`src/rtl/icache.sv`:
```
// Direct-mapped, one-word-per-line instruction cache between the fetch port
// and the memory controller; hits are served combinationally, misses fill one word.
module icache #(
    parameter int NSETS = 16,
    parameter int IDX_W = $clog2(NSETS),
    parameter int TAG_W = 30 - IDX_W
) (
    input  logic        CLK,
    input  logic        RST,
    input  logic        imemREN,
    input  logic [31:0] imemaddr,
    output logic        ihit,
    output logic [31:0] imemload,
    output logic        iREN,
    output logic [31:0] iaddr,
    input  logic        iwait,
    input  logic [31:0] iload,
    input  logic        flush
);

    typedef enum logic [1:0] {
        IDLE = 2'd0,
        MISS = 2'd1,
        FILL = 2'd2
    } state_t;

    state_t            r_state;
    state_t            w_next;
    logic [NSETS-1:0]  r_valid;
    logic [TAG_W-1:0]  r_tag  [NSETS];
    logic [31:0]       r_data [NSETS];
    logic [31:0]       r_miss_addr;

    logic [TAG_W-1:0]  w_tag;
    logic [IDX_W-1:0]  w_idx;
    logic [TAG_W-1:0]  w_miss_tag;
    logic [IDX_W-1:0]  w_miss_idx;
    logic              w_hit;
    logic              w_start;
    logic              w_fill;

    assign w_tag      = imemaddr[31:2+IDX_W];
    assign w_idx      = imemaddr[1+IDX_W:2];
    assign w_miss_tag = r_miss_addr[31:2+IDX_W];
    assign w_miss_idx = r_miss_addr[1+IDX_W:2];

    assign w_hit   = imemREN & r_valid[w_idx] & (r_tag[w_idx] == w_tag);
    assign w_start = (r_state == IDLE) & imemREN & ~w_hit & ~flush;
    assign w_fill  = (r_state == MISS) & ~iwait;

    always_ff @(posedge CLK or posedge RST) begin
        if (RST) begin
            r_state <= IDLE;
        end else begin
            r_state <= w_next;
        end
    end

    always_comb begin
        w_next = r_state;
        case (r_state)
            IDLE:    if (w_start) w_next = MISS;
            MISS:    if (!iwait) w_next = FILL;
            FILL:    w_next = IDLE;
            default: w_next = IDLE;
        endcase
    end

    always_comb begin
        ihit     = 1'b0;
        imemload = 32'd0;
        iREN     = 1'b0;
        iaddr    = 32'd0;
        // A flush cycle never reports a hit, even if the line is still valid.
        if (r_state == IDLE && w_hit && !flush) begin
            ihit     = 1'b1;
            imemload = r_data[w_idx];
        end
        if (r_state == MISS) begin
            iREN  = 1'b1;
            iaddr = r_miss_addr;
        end
    end

    always_ff @(posedge CLK or posedge RST) begin
        if (RST) begin
            r_miss_addr <= 32'd0;
        end else if (w_start) begin
            r_miss_addr <= {imemaddr[31:2], 2'b00};
        end
    end

    // Flush wins over a coincident fill so the freshly filled line stays invalid.
    always_ff @(posedge CLK or posedge RST) begin
        if (RST) begin
            r_valid <= '0;
        end else if (flush) begin
            r_valid <= '0;
        end else if (w_fill) begin
            r_valid[w_miss_idx] <= 1'b1;
        end
    end

    always_ff @(posedge CLK) begin
        if (w_fill) begin
            r_tag[w_miss_idx]  <= w_miss_tag;
            r_data[w_miss_idx] <= iload;
        end
    end

endmodule

```
`config.mk`:
```
export PLATFORM = asap7
export DESIGN_NAME = icache
export DESIGN_NICKNAME = d
export VERILOG_FILES = /design/src/rtl/icache.sv
export SDC_FILE = /design/constraint.sdc
export NUM_CORES = 1
export LEC_CHECK = 0
export BUFFER_PORTS_ARGS = -buffer_cell BUFx2_ASAP7_75t_R
export CORE_MARGIN = 1
export CORE_UTILIZATION = 60
export CORNER = TC
export DETAILED_ROUTE_END_ITERATION = 6
export GPL_TIMING_DRIVEN = 0
export PLACE_DENSITY = 0.79
export RECOVER_POWER = 100
export SYNTH_ARGS = -nofsm -noshare
export SYNTH_HDL_FRONTEND = slang
export SYNTH_SLANG_ARGS = --single-unit
```
`constraint.sdc`:
```
# times in ps, capacitances in fF
create_clock -name CLK -period 620 [get_ports CLK]
set_input_delay 31 -clock CLK [delete_from_list [all_inputs] [get_ports CLK]]
set_output_delay 31 -clock CLK [all_outputs]
set_load 5 [all_outputs]
```
==> qor.yml <==
power.switching_uw: 1998
ir_worst_vdd_mv: 4.021
hold_viol: 0
wl_per_cell_um: 3.542
core_region_area_sq_um: 1130
ios: 135
portBuffers: 124
start_util: 0.6074
drt-initial-drc-count: 1286
final_max_slew_viol_count: 0
r2r-start: "r_tag[2][0]"
dpl.hpwl_um: 15790
cts_made_buffers: 53
critPathSlowestCell: "DFFHQNx1"
worstPathRequired_ps: 589
regToRegEndpoint: "r_miss_addr[23]"
syn_area_per_cell_sq_um: 0.1269
drc: 0
placed_area_sq_um: 706.9
yosys.area.top_type: "DFFHQNx1"
clockBufferDepth: 3
relSlewSlack: 0.5385
p_leak_uw: 0.7041
clockRootBuffer: "BUFx8"
hold_path_end: "r_miss_addr[26]"
synth_cell_types: 40
nets: 5932
grt_max_degree: 30
final.setup.tns_ps: 0
ys_ff_latch: 976
vias: 54292
drt.antenna.violating_nets: 0
rsz0062_at_grt: "yes"
wirelength_um: 22010
design.die.area_sq_um: 1283
period_share: 0.9927
p_seq_frac: 0.512
drive_above_1_share: 0.3759
cts_tree: "done"
die_y_um: 35.82
setup_violations: 0
hold_path_depth: 6
end_kind: "output pin"
intPower_uw: 4852
drv_cap: 0
status: "finished, final reports clean"
period_needed_ps: 615.4
yosys_warnings: 1
whs_ps: 7.841
cp_max_fo: 4
crit_chain: "AND2x2 > AO21x1 > AO22x1 > OR3x2 > AO33x2 > OR4x1 > OR5x1 > NOR2x2 > BUFx4f > BUFx6f > AND4x1 > BUFx3"
worstHoldStart: "imemaddr[26]"
clk_pin_slew_ps: 23
skew_ps: 14.06
cpPeakStageDelay_ps: 56
tightest_slew_ps: 147.7
syn2layout_area_growth_pct: 8.964
grt_use_total: 0.2010
clock_latency_ps: 113
synth_area_leaders: "DFFHQNx1, AO21x1, AND2x2, AOI21x1, NAND2x1"
grt_pass1_vias: 46650
power.share.clock: 0.217
htreeDepth: 2
layout_setup_ws_ps: 4.554
grt_pass1_wl_um: 30340
antennaDiodeCount: 0
synthCells: 5407
rows: 124
numClockSinks: 976
drt_first_pass_iters: 4
dpl_worst_slack_ps: 20.18
via_per_inst: 8.737
swShare: 0.2916
hold_path_class: "primary input to register"
stdcell_area_sq_um: 747.9
die_x_um: 35.82
critPathLaunchType: "register"
max_freq_ghz: 1.625
pwr-share-comb: 0.271
yosysSeqAreaShare: 0.4208
reg2regPathDepth: 13
path_class: "register to output pin"
r2r_slack_ps: 121
netlist_area_sq_um: 686.4
yosysTopAreaCellShare: 0.3942
p_per_area_nw_per_um2: 9159
grt_overflow: 0
gp_congestion: 0.6665
worst_ep_arrival_time_ps: 584
[critical path, delay by kind of cell (launching register included)]
family / cells / cell delay [ps]
DFF: 1 / 56
AOI/OAI and AO/OA: 3 / 100
buffers and inverters: 3 / 81
and+or+nand+nor: 6 / 223
[Yosys cell counts (all sizes together)]
cell,number
AO33,18
AO32,5
BUF,512
DFFASRHQN,48
TIELO,1
OA211,337
OA21,137
AND5,1
AO22,35
AND4,42
AOI211,1
AO21,760
OR4,25
OR2,20
AOI21,348
NAND3,6
TIEHI,1
AND2,717
OR3,104
OA33,10
XOR2,3
AND3,69
OAI21,12
NOR2,383
OR5,9
XNOR2,10
DFFHQN,928
OAI22,1
NAND2,455
AO221,2
NOR3,3
INV,374
AOI221,30
[layout by cell type, fill, tap and decap left out, types with 4 or more instances in the layout]
master,Yosys,layout
NOR2x1,382,382
AND4x1,42,41
AO21x1,760,760
AO22x1,35,35
OA33x2,10,10
BUFx10,0,4
TIEHIx1,1,48
NAND2x1,455,455
INVx3,0,4
AND3x1,69,69
OA21x2,137,137
AO32x1,5,5
INVx1,371,371
AO33x2,18,18
OR3x1,103,102
BUFx4f,7,20
INVx6,0,4
AOI221x1,30,30
XNOR2x2,10,10
OR4x1,25,25
DFFASRHQNx1,48,48
BUFx6f,10,12
BUFx16f,0,50
AND2x2,717,717
OAI21x1,12,12
OA211x2,337,337
BUFx24,0,8
AOI21x1,348,348
BUFx2,476,816
BUFx3,18,32
DFFHQNx1,928,928
NAND3x1,6,6
BUFx8,0,6
OR5x1,9,9
OR2x2,20,20
[registers in the layout (all words and copies together), names as in the netlist]
| name | flops |
|---|---|
| r_tag | 416 |
| r_state | 2 |
| r_miss_addr | 30 |
| r_data | 512 |
| r_valid | 16 |
[power groups by stage]
stage	clock network, uW	registers, uW	logic, uW
floorplan	0	3540	1550
global placement	0	3570	1760
detailed placement	0	3580	1780
CTS	1470	3510	1830
global route	1520	3540	1920
finish	1480	3510	1860
[cells by family (layout without fill, tap and decap cells)]
| group | after synthesis | in the layout | share of synthesized area |
|---|---|---|---|
| AO/OA/AOI/OAI | 1696 | 1696 | 0.2590 |
| AND/OR/NAND/NOR | 1834 | 1834 | 0.2367 |
| buffers and inverters | 886 | 1334 | 0.08044 |
| XOR/XNOR | 13 | 13 | 0.003038 |
| other | 2 | 50 | 0.0001275 |
| flip-flops | 976 | 976 | 0.4208 |
[layer usage]
metal  wire (um)  part of all wire  up-vias  global-route usage
M7            31            0.0014        -            0.002168
M6            24            0.0011        9          0.00009738
M5          1196             0.054       26             0.06798
M4          3471              0.16      694             0.05817
M3         10800              0.49     5297              0.4258
M2          6490              0.29    29459              0.4259
M1             -                 -    18807                   -
[area by class of cell]
type	instances	area, sq um
buffer	512	38.81
clock buffer	84	23.09
clock inverter	11	1.108
fill	5927	382.0
inverter	374	16.40
multi-input combinational	3543	342.3
sequential	976	288.8
tap	311	9.069
tie	50	2.187
timing repair buffer	353	26.13
[worst max path at each step]
stage                         to   startpoint  depth (start not counted)
finish               imemload[0]  r_tag[2][0]                         12
global route         imemload[0]  r_tag[2][0]                         12
CTS                  imemload[0]  r_tag[2][0]                         12
detailed placement  imemload[23]  imemaddr[4]                         13
global placement    imemload[23]  imemaddr[4]                         13
floorplan           imemload[22]  imemaddr[3]                         13
[per-stage QoR]
stage / cells / total power (uW) / util
6_report: 6214 / 6850 / 0.6619
5_1_grt: 6214 / 6982 / 0.6619
4_1_cts: 6212 / 6803 / 0.6620
3_5_place_dp: 5891 / 5364 / 0.6256
3_3_place_gp: 5890 / 5332 / 0.6253
2_1_floorplan: 5455 / 5090 / -
[what timing repair did]
item / in CTS / in global routing
setup buffers: 8 / 0
pin swaps: 6 / 5
endpoints found under the hold margin: 577 / 5
resized for setup: 8 / 10
hold buffers: 218 / 2
endpoints found under the setup margin: 31 / 33
Note: power is estimated with default switching activity, not from simulation.
